The PDK used here is IHP SG13G2 with a modified .lib file: the timing, capacitance and power values were changed, while the .lef, .gds and wire RC files are unchanged. All results below are for the modified .lib, and differ from what the original PDK gives.

### config.mk
export PLATFORM = ihp-sg13g2
export DESIGN_NAME = tlbcam_plru_flat
export DESIGN_NICKNAME = d
export VERILOG_FILES = /design/src/rtl/tlbcam_plru_if.sv /design/src/rtl/tlbcam_plru.sv /design/src/flat_wrapper.sv
export SDC_FILE = /design/constraint.sdc
export NUM_CORES = 2
export LEC_CHECK = 0
export BUFFER_PORTS_ARGS = -buffer_cell sg13g2_buf_4
export CORE_MARGIN = 25
export CORE_UTILIZATION = 40
export CTS_CLUSTER_DIAMETER = 60
export DETAILED_ROUTE_END_ITERATION = 10
export LIB_FILES = /design/modified/sg13g2_stdcell_typ_1p20V_25C.lib
export SLEW_MARGIN = 20
export SYNTH_ARGS = -nofsm -noshare
export SYNTH_HDL_FRONTEND = slang
export SYNTH_SLANG_ARGS = --single-unit
### constraint.sdc
create_clock -name clk -period 2.22 [get_ports clk]
set_clock_uncertainty 0.2 [all_clocks]
set_input_delay 0.222 -clock clk [delete_from_list [all_inputs] [get_ports clk]]
set_output_delay 0.222 -clock clk [all_outputs]
set_load 0.05 [all_outputs]
### src/rtl/tlbcam_plru_if.sv
// Lookup, fill and flush signals between the MMU and the TLB tag CAM.
interface tlbcam_plru_if #(
  parameter int unsigned ENTRIES      = 16,
  parameter int unsigned LEVELS       = 4,
  parameter int unsigned SEGMENT_BITS = 9,
  parameter int unsigned ASID_BITS    = 16
);
  localparam int unsigned KeyW = LEVELS * SEGMENT_BITS;
  localparam int unsigned PtW  = $clog2(LEVELS);
  localparam int unsigned AlW  = $clog2(LEVELS + 1);

  logic [AlW-1:0]       ActiveLevels;
  logic                 Lookup;
  logic [KeyW-1:0]      VPN;
  logic [ASID_BITS-1:0] ASID;
  logic                 WriteEn;
  logic [PtW-1:0]       WrPageType;
  logic                 WrGlobal;
  logic                 WrNapot;
  logic                 Flush;
  logic                 FlushVPNValid;
  logic                 FlushASIDValid;
  logic [KeyW-1:0]      FlushVPN;
  logic [ASID_BITS-1:0] FlushASID;
  logic                 Hit;
  logic [ENTRIES-1:0]   HitIndex;
  logic [PtW-1:0]       HitPageType;
  logic [ENTRIES-1:0]   VictimIndex;
  logic                 Full;

  modport master (
    output ActiveLevels, Lookup, VPN, ASID, WriteEn, WrPageType, WrGlobal, WrNapot,
           Flush, FlushVPNValid, FlushASIDValid, FlushVPN, FlushASID,
    input  Hit, HitIndex, HitPageType, VictimIndex, Full
  );

  modport slave (
    input  ActiveLevels, Lookup, VPN, ASID, WriteEn, WrPageType, WrGlobal, WrNapot,
           Flush, FlushVPNValid, FlushASIDValid, FlushVPN, FlushASID,
    output Hit, HitIndex, HitPageType, VictimIndex, Full
  );
endinterface

### src/rtl/tlbcam_plru.sv
// Fully associative TLB tag CAM with multi-level page matching, selective
// sfence.vma flush and tree pseudo-LRU replacement.
module tlbcam_plru #(
  parameter int unsigned ENTRIES      = 16,
  parameter int unsigned LEVELS       = 4,
  parameter int unsigned SEGMENT_BITS = 9,
  parameter int unsigned ASID_BITS    = 16,
  parameter bit          NAPOT_EN     = 1'b1
) (
  input  logic          clk,
  input  logic          reset,
  tlbcam_plru_if.slave  bus
);
  localparam int unsigned KeyW = LEVELS * SEGMENT_BITS;
  localparam int unsigned PtW  = $clog2(LEVELS);
  localparam int unsigned AlW  = $clog2(LEVELS + 1);
  localparam int unsigned IdxW = $clog2(ENTRIES);

  logic [ENTRIES-1:0]   valid_q, valid_d;
  logic [ENTRIES-2:0]   plru_q, plru_d;
  logic [KeyW-1:0]      vpn_q    [ENTRIES];
  logic [ASID_BITS-1:0] asid_q   [ENTRIES];
  logic [PtW-1:0]       ptype_q  [ENTRIES];
  logic [ENTRIES-1:0]   global_q;
  logic [ENTRIES-1:0]   napot_q;

  logic [ENTRIES-1:0]   hit_vec, flush_vec;
  logic [PtW-1:0]       hit_pt;
  logic [IdxW-1:0]      hit_idx, victim_idx;

  // Segment-wise VPN compare; segments below the page level or above the
  // active level count are don't-care, NAPOT relaxes the low 4 bits of level 0.
  function automatic logic vpn_match(input logic [KeyW-1:0] stored,
                                     input logic [KeyW-1:0] vpn,
                                     input logic [PtW-1:0]  ptype,
                                     input logic            napot,
                                     input logic [AlW-1:0]  active);
    logic ok;
    logic seg_eq;
    ok = 1'b1;
    for (int i = 0; i < int'(LEVELS); i++) begin
      seg_eq = stored[i*SEGMENT_BITS +: SEGMENT_BITS] == vpn[i*SEGMENT_BITS +: SEGMENT_BITS];
      if (i == 0 && NAPOT_EN && napot && ptype == '0) begin
        seg_eq = seg_eq | (stored[SEGMENT_BITS-1:4] == vpn[SEGMENT_BITS-1:4]);
      end
      if (!(seg_eq || i < int'(ptype) || i >= int'(active))) ok = 1'b0;
    end
    return ok;
  endfunction

  // Point every tree node on the path to the given line away from it.
  function automatic logic [ENTRIES-2:0] touch(input logic [ENTRIES-2:0] bits,
                                               input logic [IdxW-1:0]    line);
    int node;
    node = 0;
    for (int d = 0; d < int'(IdxW); d++) begin
      bits[node] = ~line[IdxW-1-d];
      node = 2 * node + 1 + int'(line[IdxW-1-d]);
    end
    return bits;
  endfunction

  // Lookup and flush match vectors against the current state.
  always_comb begin
    hit_vec   = '0;
    hit_pt    = '0;
    hit_idx   = '0;
    flush_vec = '0;
    for (int e = 0; e < int'(ENTRIES); e++) begin
      if (valid_q[e] && (asid_q[e] == bus.ASID || global_q[e]) &&
          vpn_match(vpn_q[e], bus.VPN, ptype_q[e], napot_q[e], bus.ActiveLevels)) begin
        hit_vec[e] = bus.Lookup;
      end
      if (hit_vec[e]) begin
        hit_pt  = hit_pt | ptype_q[e];
        hit_idx = hit_idx | IdxW'(e);
      end
      flush_vec[e] = bus.Flush &
                     (!bus.FlushVPNValid ||
                      vpn_match(vpn_q[e], bus.FlushVPN, ptype_q[e], napot_q[e],
                                bus.ActiveLevels)) &
                     (!bus.FlushASIDValid || (!global_q[e] && asid_q[e] == bus.FlushASID));
    end
  end

  // Victim: lowest invalid line, else the leaf the PLRU tree points at.
  always_comb begin
    int  node;
    logic found;
    found      = 1'b0;
    victim_idx = '0;
    for (int e = int'(ENTRIES) - 1; e >= 0; e--) begin
      if (!valid_q[e]) begin
        victim_idx = IdxW'(e);
        found      = 1'b1;
      end
    end
    node = 0;
    for (int d = 0; d < int'(IdxW); d++) begin
      node = 2 * node + 1 + int'(plru_q[node]);
    end
    if (!found) victim_idx = IdxW'(node - int'(ENTRIES - 1));
  end

  // Next state: flush on old state then write; hit touch before write touch.
  always_comb begin
    valid_d = valid_q & ~flush_vec;
    plru_d  = plru_q;
    if (bus.Hit) plru_d = touch(plru_d, hit_idx);
    if (bus.WriteEn) begin
      valid_d[victim_idx] = 1'b1;
      plru_d              = touch(plru_d, victim_idx);
    end
  end

  // Valid and PLRU state; reset wins over any same-cycle write or flush.
  always_ff @(posedge clk) begin
    if (reset) begin
      valid_q <= '0;
      plru_q  <= '0;
    end else begin
      valid_q <= valid_d;
      plru_q  <= plru_d;
    end
  end

  // Key fields are not reset and survive flushes.
  always_ff @(posedge clk) begin
    if (!reset && bus.WriteEn) begin
      vpn_q[victim_idx]    <= bus.VPN;
      asid_q[victim_idx]   <= bus.ASID;
      ptype_q[victim_idx]  <= bus.WrPageType;
      global_q[victim_idx] <= bus.WrGlobal;
      napot_q[victim_idx]  <= bus.WrNapot & NAPOT_EN;
    end
  end

  assign bus.Hit         = |hit_vec;
  assign bus.HitIndex    = hit_vec;
  assign bus.HitPageType = hit_pt;
  assign bus.VictimIndex = ENTRIES'(1) << victim_idx;
  assign bus.Full        = &valid_q;
endmodule

### src/flat_wrapper.sv
// flat-port wrapper written by rule: the top's interface ports become plain ports
module tlbcam_plru_flat 
#(
  parameter int unsigned ENTRIES      = 16,
  parameter int unsigned LEVELS       = 4,
  parameter int unsigned SEGMENT_BITS = 9,
  parameter int unsigned ASID_BITS    = 16,
  parameter bit          NAPOT_EN     = 1'b1
)
  (clk, reset, bus_ActiveLevels, bus_Lookup, bus_VPN, bus_ASID, bus_WriteEn, bus_WrPageType, bus_WrGlobal, bus_WrNapot, bus_Flush, bus_FlushVPNValid, bus_FlushASIDValid, bus_FlushVPN, bus_FlushASID, bus_Hit, bus_HitIndex, bus_HitPageType, bus_VictimIndex, bus_Full);
  tlbcam_plru_if #(.ENTRIES(ENTRIES), .LEVELS(LEVELS), .SEGMENT_BITS(SEGMENT_BITS), .ASID_BITS(ASID_BITS)) bus_i ();
  input  logic clk;
  input  logic reset;
  input wire logic [$bits(bus_i.ActiveLevels)-1:0] bus_ActiveLevels;
  input wire logic [$bits(bus_i.Lookup)-1:0] bus_Lookup;
  input wire logic [$bits(bus_i.VPN)-1:0] bus_VPN;
  input wire logic [$bits(bus_i.ASID)-1:0] bus_ASID;
  input wire logic [$bits(bus_i.WriteEn)-1:0] bus_WriteEn;
  input wire logic [$bits(bus_i.WrPageType)-1:0] bus_WrPageType;
  input wire logic [$bits(bus_i.WrGlobal)-1:0] bus_WrGlobal;
  input wire logic [$bits(bus_i.WrNapot)-1:0] bus_WrNapot;
  input wire logic [$bits(bus_i.Flush)-1:0] bus_Flush;
  input wire logic [$bits(bus_i.FlushVPNValid)-1:0] bus_FlushVPNValid;
  input wire logic [$bits(bus_i.FlushASIDValid)-1:0] bus_FlushASIDValid;
  input wire logic [$bits(bus_i.FlushVPN)-1:0] bus_FlushVPN;
  input wire logic [$bits(bus_i.FlushASID)-1:0] bus_FlushASID;
  output wire logic [$bits(bus_i.Hit)-1:0] bus_Hit;
  output wire logic [$bits(bus_i.HitIndex)-1:0] bus_HitIndex;
  output wire logic [$bits(bus_i.HitPageType)-1:0] bus_HitPageType;
  output wire logic [$bits(bus_i.VictimIndex)-1:0] bus_VictimIndex;
  output wire logic [$bits(bus_i.Full)-1:0] bus_Full;
  assign bus_i.ActiveLevels = bus_ActiveLevels;
  assign bus_i.Lookup = bus_Lookup;
  assign bus_i.VPN = bus_VPN;
  assign bus_i.ASID = bus_ASID;
  assign bus_i.WriteEn = bus_WriteEn;
  assign bus_i.WrPageType = bus_WrPageType;
  assign bus_i.WrGlobal = bus_WrGlobal;
  assign bus_i.WrNapot = bus_WrNapot;
  assign bus_i.Flush = bus_Flush;
  assign bus_i.FlushVPNValid = bus_FlushVPNValid;
  assign bus_i.FlushASIDValid = bus_FlushASIDValid;
  assign bus_i.FlushVPN = bus_FlushVPN;
  assign bus_i.FlushASID = bus_FlushASID;
  assign bus_Hit = bus_i.Hit;
  assign bus_HitIndex = bus_i.HitIndex;
  assign bus_HitPageType = bus_i.HitPageType;
  assign bus_VictimIndex = bus_i.VictimIndex;
  assign bus_Full = bus_i.Full;
  tlbcam_plru #(.ENTRIES(ENTRIES), .LEVELS(LEVELS), .SEGMENT_BITS(SEGMENT_BITS), .ASID_BITS(ASID_BITS), .NAPOT_EN(NAPOT_EN)) u_core (.clk(clk), .reset(reset), .bus(bus_i));
endmodule
### ihp-sg13g2_excerpts/config.mk
# Some lines of ihp-sg13g2/config.mk
# The design's config.mk overrides what is set with ?=.
export DONT_USE_CELLS += \
sg13g2_lgcp_1 \
sg13g2_sighold \
sg13g2_slgcp_1 \
sg13g2_dfrbp_2
export CORE_MARGIN ?= 17.5
export PLACE_DENSITY ?= 0.65
export MIN_ROUTING_LAYER    ?= Metal2
export MAX_ROUTING_LAYER    ?= Metal5
### ihp-sg13g2_excerpts/tech.lef
# Some lines of ihp-sg13g2/lef/sg13g2_tech.lef
LAYER Metal1
  TYPE ROUTING ;
  DIRECTION HORIZONTAL ;
  PITCH 0.42 ;
  WIDTH 0.16 ;
END Metal1
LAYER Metal2
  TYPE ROUTING ;
  DIRECTION VERTICAL ;
  PITCH 0.48 ;
  WIDTH 0.20 ;
END Metal2
LAYER Metal3
  TYPE ROUTING ;
  DIRECTION HORIZONTAL ;
  PITCH 0.42 ;
  WIDTH 0.20 ;
END Metal3
LAYER Metal4
  TYPE ROUTING ;
  DIRECTION VERTICAL ;
  PITCH 0.48 ;
  WIDTH 0.20 ;
END Metal4
LAYER Metal5
  TYPE ROUTING ;
  DIRECTION HORIZONTAL ;
  PITCH 0.42 ;
  WIDTH 0.20 ;
END Metal5
# Some lines of ihp-sg13g2/lef/sg13g2_stdcell.lef
SITE CoreSite
  CLASS CORE ;
  SIZE 0.48 BY 3.78 ;
END CoreSite
### ihp-sg13g2_excerpts/setRC.tcl
# Some lines of ihp-sg13g2/setRC.tcl
# kohm/um and pF/um, for estimates until the routed wires are extracted.
set_layer_rc -layer Metal2 -resistance 2.53519E-03 -capacitance 1.69121E-04
set_layer_rc -layer Metal3 -resistance 1.54329E-03 -capacitance 1.82832E-04
set_layer_rc -layer Metal4 -resistance 6.31424E-04 -capacitance 1.66454E-04
set_layer_rc -layer Metal5 -resistance 6.84051E-04 -capacitance 8.57431E-05
set_wire_rc -signal -resistance 2.07259E-03 -capacitance 1.73072E-04
set_wire_rc -clock -resistance 2.48603E-03 -capacitance 1.44812E-04
### ihp-sg13g2_excerpts/modified/cells.lib
/* Modified .lib (not the original IHP SG13G2 values) */
/* Excerpt of the modified library that the flow read. Cells: for some kinds of gate, the type with
   the most instances after synthesis. Some cells of the worst setup path after layout are included.
   Delay tables are given for some arcs of that path, cut to the rows and columns near its slews and
   loads. Of an arc's conditions, only those that set its delay on the path are kept. The other
   tables are samples, cut to their first index points. Other cells, attributes and tables are
   omitted. */
/* /design/modified/sg13g2_stdcell_typ_1p20V_25C.lib (modified) */
library (sg13g2_stdcell_typ_1p20V_25C) {
  delay_model : table_lookup;
  capacitive_load_unit (1,pf);
  leakage_power_unit : "1pW";
  time_unit : "1ns";
  voltage_unit : "1V";
  nom_voltage : 1.2;
  power_lut_template (POWER_7x7ds1) {
    variable_1 : input_transition_time;
    variable_2 : total_output_net_capacitance;
  }
  lu_table_template (TIMING_DELAY_7x7ds1) {
    variable_1 : input_net_transition;
    variable_2 : total_output_net_capacitance;
  }
  power_lut_template (passive_POWER_7x1ds1) {
    variable_1 : input_transition_time;
  }
  cell (sg13g2_a21oi_1) {
    area : 9.072;
    cell_leakage_power : 77.8444;
    pin (Y) {
      direction : "output";
      function : "!((A1*A2)+B1)";
      timing () {
        related_pin : "A1";
        timing_sense : negative_unate;
        timing_type : combinational;
        cell_rise (TIMING_DELAY_7x7ds1) {
          index_1 ("0.0186, 0.0966, 0.174");
          index_2 ("0.001, 0.0234");
          values ( \
            "0.0328371, 0.125092", \
            "0.0508535, 0.147813", \
            "0.0607156, 0.166916" \
          );
        }
      }
    }
    pin (A1) {
      direction : "input";
      capacitance : 0.00322489;
      rise_capacitance : 0.00319493;
      fall_capacitance : 0.00325485;
    }
    pin (A2) {
      direction : "input";
      capacitance : 0.00326295;
      rise_capacitance : 0.00331253;
      fall_capacitance : 0.00321338;
    }
    pin (B1) {
      direction : "input";
      capacitance : 0.00307977;
      rise_capacitance : 0.00315522;
      fall_capacitance : 0.00300434;
    }
  }
  cell (sg13g2_and2_1) {
    area : 9.072;
    cell_leakage_power : 74.3094;
    pin (X) {
      direction : "output";
      function : "(A*B)";
      timing () {
        related_pin : "A";
        timing_sense : positive_unate;
        timing_type : combinational;
        cell_rise (TIMING_DELAY_7x7ds1) {
          index_1 ("0.0186, 0.0966, 0.174");
          index_2 ("0.001, 0.0234, 0.039");
          values ( \
            "0.0543639, 0.110767, 0.146604", \
            "0.0807595, 0.137961, 0.173735", \
            "0.098081, 0.15596, 0.191919" \
          );
        }
      }
    }
    pin (A) {
      direction : "input";
      capacitance : 0.00233916;
      rise_capacitance : 0.00234082;
      fall_capacitance : 0.00233748;
    }
    pin (B) {
      direction : "input";
      capacitance : 0.00233323;
      rise_capacitance : 0.00238234;
      fall_capacitance : 0.00228412;
    }
  }
  cell (sg13g2_buf_1) {
    area : 7.2576;
    cell_leakage_power : 63.9839;
    pin (X) {
      direction : "output";
      function : "A";
    }
    pin (A) {
      direction : "input";
      capacitance : 0.0026708;
      rise_capacitance : 0.00270542;
      fall_capacitance : 0.00263618;
    }
  }
  cell (sg13g2_buf_2) {
    area : 9.072;
    pin (X) {
      direction : "output";
      function : "A";
      timing () {
        related_pin : "A";
        timing_sense : positive_unate;
        timing_type : combinational;
        cell_rise (TIMING_DELAY_7x7ds1) {
          index_1 ("0.0966, 0.174");
          index_2 ("0.001, 0.0468");
          values ( \
            "0.0878979, 0.15484", \
            "0.110669, 0.179003" \
          );
        }
      }
    }
    pin (A) {
      direction : "input";
      capacitance : 0.00309073;
      rise_capacitance : 0.00314234;
      fall_capacitance : 0.00303911;
    }
  }
  cell (sg13g2_dfrbpq_1) {
    area : 48.9888;
    cell_leakage_power : 479.885;
    pin (Q) {
      direction : "output";
      function : "IQ";
      timing () {
        related_pin : "CLK";
        timing_sense : non_unate;
        timing_type : rising_edge;
        cell_fall (TIMING_DELAY_7x7ds1) {
          index_1 ("0.0186, 0.0966, 0.174");
          index_2 ("0.001, 0.0234");
          values ( \
            "0.114171, 0.154747", \
            "0.142002, 0.182671", \
            "0.160711, 0.201359" \
          );
        }
      }
    }
    pin (CLK) {
      direction : "input";
      capacitance : 0.0025758;
      rise_capacitance : 0.0027615;
      fall_capacitance : 0.00235916;
      internal_power () {
        rise_power (passive_POWER_7x1ds1) {
          index_1 ("0.0186, 0.0966, 0.174");
          values ( \
            "0.013698, 0.013219, 0.0132518" \
          );
        }
      }
    }
    pin (D) {
      direction : "input";
      capacitance : 0.00132025;
      rise_capacitance : 0.00131086;
      fall_capacitance : 0.00132964;
    }
    pin (RESET_B) {
      direction : "input";
      capacitance : 0.00473059;
      rise_capacitance : 0.00473983;
      fall_capacitance : 0.00472289;
    }
    ff (IQ,IQN) {
      clear : "RESET_B'";
      clocked_on : "CLK";
      next_state : "D";
    }
  }
  cell (sg13g2_inv_1) {
    area : 5.4432;
    cell_leakage_power : 49.7725;
    pin (Y) {
      direction : "output";
      function : "!(A)";
      timing () {
        related_pin : "A";
        timing_sense : negative_unate;
        timing_type : combinational;
        cell_rise (TIMING_DELAY_7x7ds1) {
          index_1 ("0.0186, 0.0966, 0.174");
          index_2 ("0.001, 0.0234");
          values ( \
            "0.0176856, 0.0730113", \
            "0.0342567, 0.109546", \
            "0.042535, 0.138486" \
          );
        }
      }
    }
    pin (A) {
      direction : "input";
      capacitance : 0.00341227;
      rise_capacitance : 0.00347385;
      fall_capacitance : 0.00335069;
    }
  }
  cell (sg13g2_mux2_1) {
    area : 18.144;
    cell_leakage_power : 214.315;
    pin (X) {
      direction : "output";
      function : "(!S*A0)+(S*A1)";
      timing () {
        related_pin : "A0";
        timing_sense : positive_unate;
        timing_type : combinational;
        cell_rise (TIMING_DELAY_7x7ds1) {
          index_1 ("0.0186, 0.0966, 0.174");
          index_2 ("0.001, 0.0234, 0.039");
          values ( \
            "0.099536, 0.188509, 0.244435", \
            "0.144279, 0.233672, 0.289719", \
            "0.174726, 0.265244, 0.321472" \
          );
        }
      }
      internal_power () {
        related_pin : "S";
        rise_power (POWER_7x7ds1) {
          index_1 ("0.0186, 0.0966, 0.174");
          index_2 ("0.001, 0.0234");
          values ( \
            "0.00835063, 0.00870078", \
            "0.0082666, 0.00859899", \
            "0.00823789, 0.00850515" \
          );
        }
      }
    }
    pin (A0) {
      direction : "input";
      capacitance : 0.00222444;
      rise_capacitance : 0.00225841;
      fall_capacitance : 0.00219046;
    }
    pin (A1) {
      direction : "input";
      capacitance : 0.00230769;
      rise_capacitance : 0.00234152;
      fall_capacitance : 0.00227386;
    }
    pin (S) {
      direction : "input";
      capacitance : 0.00404025;
      rise_capacitance : 0.00407727;
      fall_capacitance : 0.00400322;
    }
  }
  cell (sg13g2_nand3_1) {
    area : 9.072;
    pin (Y) {
      direction : "output";
      function : "!(A*B*C)";
      timing () {
        related_pin : "C";
        timing_sense : negative_unate;
        timing_type : combinational;
        cell_fall (TIMING_DELAY_7x7ds1) {
          index_1 ("0.0186, 0.0966, 0.174");
          index_2 ("0.001, 0.0234, 0.039");
          values ( \
            "0.0428633, 0.144385, 0.214082", \
            "0.0621697, 0.167822, 0.237893", \
            "0.0749168, 0.187637, 0.258632" \
          );
        }
      }
    }
    pin (A) {
      direction : "input";
      capacitance : 0.00325414;
      rise_capacitance : 0.00329479;
      fall_capacitance : 0.00321349;
    }
    pin (B) {
      direction : "input";
      capacitance : 0.00340072;
      rise_capacitance : 0.00351985;
      fall_capacitance : 0.0032816;
    }
    pin (C) {
      direction : "input";
      capacitance : 0.00336646;
      rise_capacitance : 0.00350328;
      fall_capacitance : 0.00322964;
    }
  }
  cell (sg13g2_nand4_1) {
    area : 10.8864;
    cell_leakage_power : 54.9431;
    pin (Y) {
      direction : "output";
      function : "!(A*B*C*D)";
    }
    pin (A) {
      direction : "input";
      capacitance : 0.00324426;
      rise_capacitance : 0.00327979;
      fall_capacitance : 0.00320873;
    }
    pin (B) {
      direction : "input";
      capacitance : 0.00340168;
      rise_capacitance : 0.00351089;
      fall_capacitance : 0.00329247;
    }
    pin (C) {
      direction : "input";
      capacitance : 0.00342285;
      rise_capacitance : 0.00354641;
      fall_capacitance : 0.00329928;
    }
    pin (D) {
      direction : "input";
      capacitance : 0.00338925;
      rise_capacitance : 0.00352704;
      fall_capacitance : 0.00325148;
    }
  }
  cell (sg13g2_nor4_1) {
    area : 10.8864;
    cell_leakage_power : 94.7737;
    pin (Y) {
      direction : "output";
      function : "!(A+B+C+D)";
    }
    pin (A) {
      direction : "input";
      capacitance : 0.00319582;
      rise_capacitance : 0.00315907;
      fall_capacitance : 0.00323257;
    }
    pin (B) {
      direction : "input";
      capacitance : 0.00321321;
      rise_capacitance : 0.00320344;
      fall_capacitance : 0.00322297;
    }
    pin (C) {
      direction : "input";
      capacitance : 0.00318039;
      rise_capacitance : 0.0031952;
      fall_capacitance : 0.00316557;
    }
    pin (D) {
      direction : "input";
      capacitance : 0.00303087;
      rise_capacitance : 0.00312917;
      fall_capacitance : 0.00293258;
    }
  }
  cell (sg13g2_nor4_2) {
    area : 21.7728;
    pin (Y) {
      direction : "output";
      function : "!(A+B+C+D)";
      timing () {
        related_pin : "A";
        timing_sense : negative_unate;
        timing_type : combinational;
        cell_rise (TIMING_DELAY_7x7ds1) {
          index_1 ("0.0186, 0.0966");
          index_2 ("0.001, 0.0468");
          values ( \
            "0.102308, 0.355225", \
            "0.125727, 0.37915" \
          );
        }
      }
    }
    pin (A) {
      direction : "input";
      capacitance : 0.006162;
      rise_capacitance : 0.00609081;
      fall_capacitance : 0.00623318;
    }
    pin (B) {
      direction : "input";
      capacitance : 0.00611736;
      rise_capacitance : 0.0060988;
      fall_capacitance : 0.00613592;
    }
    pin (C) {
      direction : "input";
      capacitance : 0.0060691;
      rise_capacitance : 0.00609916;
      fall_capacitance : 0.00603905;
    }
    pin (D) {
      direction : "input";
      capacitance : 0.00592135;
      rise_capacitance : 0.00611899;
      fall_capacitance : 0.00572371;
    }
  }
  cell (sg13g2_o21ai_1) {
    area : 9.072;
    cell_leakage_power : 106.378;
    pin (Y) {
      direction : "output";
      function : "!((A1+A2)*B1)";
      timing () {
        related_pin : "B1";
        timing_sense : negative_unate;
        timing_type : combinational;
        when : "(!A1 * A2)";
        cell_fall (TIMING_DELAY_7x7ds1) {
          index_1 ("0.174, 0.3294");
          index_2 ("0.001, 0.0234");
          values ( \
            "0.0604858, 0.192698", \
            "0.0741841, 0.243185" \
          );
        }
      }
    }
    pin (A1) {
      direction : "input";
      capacitance : 0.0032704;
      rise_capacitance : 0.00336025;
      fall_capacitance : 0.00318055;
    }
    pin (A2) {
      direction : "input";
      capacitance : 0.00324038;
      rise_capacitance : 0.00342171;
      fall_capacitance : 0.00305905;
    }
    pin (B1) {
      direction : "input";
      capacitance : 0.00311334;
      rise_capacitance : 0.00320063;
      fall_capacitance : 0.00302605;
    }
  }
  cell (sg13g2_or2_1) {
    area : 9.072;
    cell_leakage_power : 68.937;
    pin (X) {
      direction : "output";
      function : "(A+B)";
    }
    pin (A) {
      direction : "input";
      capacitance : 0.00246875;
      rise_capacitance : 0.0024593;
      fall_capacitance : 0.00247819;
    }
    pin (B) {
      direction : "input";
      capacitance : 0.00229712;
      rise_capacitance : 0.00234896;
      fall_capacitance : 0.00224527;
    }
  }
  cell (sg13g2_or4_1) {
    area : 14.5152;
    pin (X) {
      direction : "output";
      function : "(A+B+C+D)";
      timing () {
        related_pin : "D";
        timing_sense : positive_unate;
        timing_type : combinational;
        cell_fall (TIMING_DELAY_7x7ds1) {
          index_1 ("0.0186, 0.0966");
          index_2 ("0.001, 0.0234");
          values ( \
            "0.184339, 0.297945", \
            "0.218215, 0.332284" \
          );
        }
      }
    }
    pin (A) {
      direction : "input";
      capacitance : 0.00258785;
      rise_capacitance : 0.00260102;
      fall_capacitance : 0.00257468;
    }
    pin (B) {
      direction : "input";
      capacitance : 0.00249715;
      rise_capacitance : 0.00253225;
      fall_capacitance : 0.00246206;
    }
    pin (C) {
      direction : "input";
      capacitance : 0.00246439;
      rise_capacitance : 0.00251537;
      fall_capacitance : 0.00241342;
    }
    pin (D) {
      direction : "input";
      capacitance : 0.00238229;
      rise_capacitance : 0.00248657;
      fall_capacitance : 0.00227801;
    }
  }
  cell (sg13g2_tiehi) {
    area : 7.2576;
    cell_leakage_power : 33.0977;
    pin (L_HI) {
      direction : "output";
      function : "1";
    }
  }
  cell (sg13g2_xor2_1) {
    area : 14.5152;
    cell_leakage_power : 99.8012;
    pin (X) {
      direction : "output";
      function : "(A^B)";
      timing () {
        related_pin : "B";
        timing_sense : positive_unate;
        timing_type : combinational;
        when : "!A";
        cell_fall (TIMING_DELAY_7x7ds1) {
          index_1 ("0.0186, 0.0966");
          index_2 ("0.001, 0.0234");
          values ( \
            "0.0736777, 0.129107", \
            "0.102082, 0.158826" \
          );
        }
      }
      internal_power () {
        related_pin : "B";
        rise_power (POWER_7x7ds1) {
          index_1 ("0.0186, 0.0966");
          index_2 ("0.001, 0.0234, 0.039");
          values ( \
            "0.00712469, 0.00670488, 0.00648784", \
            "0.00642598, 0.00637032, 0.00623009" \
          );
        }
      }
    }
    pin (A) {
      direction : "input";
      capacitance : 0.00494093;
      rise_capacitance : 0.00499974;
      fall_capacitance : 0.00488212;
    }
    pin (B) {
      direction : "input";
      capacitance : 0.00441662;
      rise_capacitance : 0.00448642;
      fall_capacitance : 0.00434683;
    }
  }
}
# results with the modified .lib
---- The excerpt's cells in the synthesized netlist ----
instances and area
  cell type         count  area of all instances (µm²)
  xor2_1            1186   17215.0
  dfrbpq_1          927    45412.6
  mux2_1            906    16438.5
  nor4_1            222    2416.8
  buf_1             219    1589.4
  nand4_1           141    1535.0
  o21ai_1           126    1143.1
  buf_2             106    961.6
  nand3_1           84     762.0
  a21oi_1           67     607.8
  inv_1             43     234.1
  and2_1            28     254.0
  or2_1             8      72.6
  or4_1             2      29.0
  nor4_2            1      21.8
  tiehi             1      7.3
  other types (24)  1084   14694.8
  total             5151   103395.3

---- Worst setup path after layout, arc by arc ----
With extracted wires. A load is pins plus wire; the timer also models wire resistance, so a delay can differ from the table's value at that load.
launch
  path kind ............................... register -> output
  launch clock arrival .................... 0.4192 ns
arcs
  cell type  pins      transitions   input wire delay (ns)  input slew (ns)  load (pF)  arc delay (ns)
  dfrbpq_1   CLK to Q  rise to fall  0.0000                 0.0222           0.0183     0.1466
  xor2_1     B to X    fall to fall  0.0002                 0.0472           0.0072     0.0996
  nor4_2     A to Y    fall to rise  0.0000                 0.0601           0.0086     0.1568
  buf_2      A to X    rise to rise  0.0001                 0.1227           0.0203     0.1238
  nand3_1    C to Y    rise to fall  0.0006                 0.0509           0.0046     0.0672
  o21ai_1    A1 to Y   fall to rise  0.0000                 0.0578           0.0272     0.2580
  o21ai_1    B1 to Y   rise to fall  0.0009                 0.2855           0.0075     0.1165
  or4_1      D to X    fall to fall  0.0001                 0.0921           0.0135     0.2797
  buf_4      A to X    fall to fall  0.0002                 0.0986           0.0231     0.1088
  o21ai_1    A2 to Y   fall to rise  0.0009                 0.0318           0.0082     0.1112
  nor2_1     B to Y    rise to fall  0.0001                 0.1105           0.0070     0.0614
  nand4_1    D to Y    fall to rise  0.0001                 0.0408           0.0332     0.1046
  buf_4      A to X    rise to rise  0.0018                 0.1168           0.0563     0.1557
at the end point
  arrival ................................. 2.2155 ns
  required time ........................... 1.7980 ns
  setup slack ............................. -0.4175 ns

# results with the modified .lib
==> impl_metrics.tcl <==
set metrics [dict create \
    status "complete, but fails checks" \
    violations "max-fanout violations, negative setup slack" \
    power.ir.vdd_worst_mv 16.9 \
    finalSetupViolations 16 \
    cp_data_arrival_time_ns 2.22 \
    drt_pre_antenna_iters 8 \
    globalRoute.totalOverflow 0 \
    critPathMaxStageDelay_ns 0.28 \
    number_of_inserted_diodes 0 \
    route.detailed.drc 0 \
    floorplan.initialDensity_pct 40.2 \
    grt_pass1_wl_um 385000 \
    post-route-min-period_ns 2.64 \
    drt-vias-per-instance 6.01 \
    drv_fanout 1 \
    hold_path_class "reg -> reg" \
    post_synth.cell_area_avg_sq_um 20.1 \
    cts_made_buffers 186 \
    grt_util_metal4_pct 0.540 \
    yosys.area.top_type "dfrbpq_1" \
    first_global_vias 45500 \
    gp_congestion 0.558 \
    cts_root_buffer "buf_16" \
    final_critical_path_setup_slack_ns -0.418 \
    final_layout_size_suffix_gt1_share_pct 15.5 \
    worst-endpoint-required_ns 1.80 \
    nNetsFinal 7267 \
    place_hpwl_um 200000 \
    ctsHtreeMaxLevel 5 \
    cp_cell_sequence "xor2_1 -> nor4_2 -> buf_2 -> nand3_1 -> o21ai_1 -> o21ai_1 -> or4_1 -> buf_4 -> o21ai_1 -> nor2_1 -> nand4_1 -> buf_4" \
    setup_total_negative_slack_ns -2.17 \
    groute.layer.metal2.usage_pct 25.5 \
    global_route.usage.total_pct 11.0 \
    rsz0062_at_grt "yes" \
    detailroute.via_count 43500 \
    slew-limit-headroom_pct 82.5 \
    io_pins 154 \
    synthDistinctLibCells 40 \
    path_max_fanout 3 \
    ctsLongestPathBuffers 4 \
    power_density_mw_per_mm2 424 \
    fmax_mhz 379 \
    tritoncts_clock_tree "built" \
    cts.reportedPaths.clkPinSlew_ns 0.02 \
    worstMarginPinSlew_ns 0.438 \
    use_metal3_pct 18.4 \
    post_synth_main_area_contributors "dfrbpq_1 44%, xor2_1 17%, mux2_1 16%" \
    synth-seq-cells 927 \
    cp_common_cell "o21ai_1" \
    syn-cell-area_sq_mm 0.103 \
    final_cell_mix "1186 x xor2_1, 927 x tiehi, 906 x mux2_1, 854 x dfrbpq_1, 478 x xnor2_1" \
    fp.dieW_um 558 \
    fill_cells 13800 \
    synthesis.yosys.warnings 1 \
    crit_path_end_kind "output port" \
    grt_start_max_net_pins 17 \
    final_min_period_over_clock_period_pct 119 \
    hold_viol 0 \
    tapCellCount 0 \
    cts_sinks 927 \
    antenna_found_initial 1 \
    crit_path_top_delay_cell "or4_1" \
    antenna_violating_nets_remaining 0 \
    rows 134 \
    synth-seq-area-share_pct 43.9 \
    dominantRegCellSynth "dfrbpq_1" \
    commonest_non_fill_non_tap_cell_in_the_layout "xor2_1" \
    clkLatencyLatePin_ns 0.43 \
    syn2layout_area_growth_pct 29.2 \
    drt_iter0_markers 2623 \
    routed_wire_length_per_instance_um 37.7 \
    p_leak_nw 5270 \
    cap_violations 0 \
    route.final.wire_length_um 273000 \
    syn-instance-count 5151 \
    timing.final.max_slew_violations 0 \
    critical_path_class "reg -> out" \
    top_usage_layer "Metal2" \
    floorplan.core_area_sq_mm 0.257 \
    die-height_um 558 \
    critical_path.startpoint_type "flop" \
    synth_top_cell_area_share_pct 43.9 \
    post_layout_util_pct 51.9 \
    port_buffers 153 \
    dieArea_sq_mm 0.312 \
]
## path summary, 6_finish.rpt
check	cells past startpoint	to	slack, ns	start
max	12	bus_HitPageType[0]	-0.42	u_core.vpn_q[7][15]$_DFFE_PP_
max reg2reg	15	u_core.plru_q[8]$_SDFF_PP0_	-0.08	u_core.vpn_q[7][15]$_DFFE_PP_
min	2	u_core.valid_q[7]$_SDFF_PP0_	0.04	u_core.valid_q[7]$_SDFF_PP0_
min reg2reg	2	u_core.valid_q[7]$_SDFF_PP0_	0.04	u_core.valid_q[7]$_SDFF_PP0_
## power breakdown
part | switching [mW] | internal [mW]
logic | 2.43 | 2.67
clock network | 6.53 | 14.4
registers | 0.724 | 29.9
total | 9.68 | 46.9
## repair_timing
action / 4_1_cts / 5_1_grt
setup buffers: 56 / 33
pin swaps: 87 / 78
hold endpoints to repair: 775 / 7
setup endpoints to repair: 129 / 486
gates resized for setup: 174 / 190
hold buffers: 276 / 6
## state kept, by name, indices dropped and copies added, names as in the netlist
| signal | cells |
|---|---|
| u_core.global_q | 16 |
| u_core.valid_q | 16 |
| u_core.vpn_q | 576 |
| u_core.napot_q | 16 |
| u_core.asid_q | 256 |
| u_core.plru_q | 15 |
| u_core.ptype_q | 32 |
## per-stage QoR
stage | cells | instance area [sq um] | hold slack, ns | setup slack, ns | total power, mW
floorplan | 6077 | 110000 | 0.00958 | 0.119 | 33.7
global placement | 6625 | 117000 | 0.0332 | -0.646 | 35.2
detailed placement | 6626 | 117000 | 0.0320 | -0.581 | 35.3
CTS | 7208 | 132000 | 0.000381 | -0.429 | 56.4
global route | 7231 | 134000 | 0.00173 | -0.579 | 57.7
finish | 7231 | 134000 | 0.0378 | -0.418 | 56.6
## logic make-up after synthesis
family | count (synthesis) | synth area share, %
DFF | 927 | 43.9
xor gates and xnor gates | 1664 | 23.4
buffers and inverters | 569 | 6.45
other | 1 | 0.00702
and+or+nand+nor | 820 | 7.84
AOI/OAI and AO/OA | 263 | 2.48
muxes | 907 | 15.9
## layout make-up
cell class                      count  area [sq um]  share of cell area [%]
Multi-Input combinational cell   3654         52000                    39.0
Sequential cell                   927         45500                    34.1
Timing Repair Buffer             1409         19300                    14.4
Clock buffer                      256          9630                    7.21
Tie cell                          927          6730                    5.04
Inverter                           44           247                   0.185
Clock inverter                     14           116                  0.0869
## worst max-delay path, delay by kind of cell, from the launching register on
kind	cells	cell delay (ns)
and+or+nand+nor	5	0.67
xor gates and xnor gates	1	0.10
AOI/OAI and AO/OA	3	0.49
buffers and inverters	3	0.39
DFF	1	0.15
## synthesized netlist by cell type (all sizes together), types with 2 or more instances
master,instances
xor2,1186
dfrbpq,927
mux2,906
buf,525
xnor2,478
nor4,223
nor3,164
nand4,141
o21ai,126
nand3,84
nor2,78
a21oi,68
a22oi,50
nand2,45
inv,44
and2,28
and4,14
nand2b,14
a21o,11
a221oi,8
nand3b,8
or2,8
nor2b,6
and3,3
or3,2
or4,2
## layer usage
layer	wire length (um)	vias up
Metal1	-	21500
Metal2	135000	20700
Metal3	125000	1233
Metal4	10900	57
Metal5	1450	-
(Power assumes the default switching activity.)
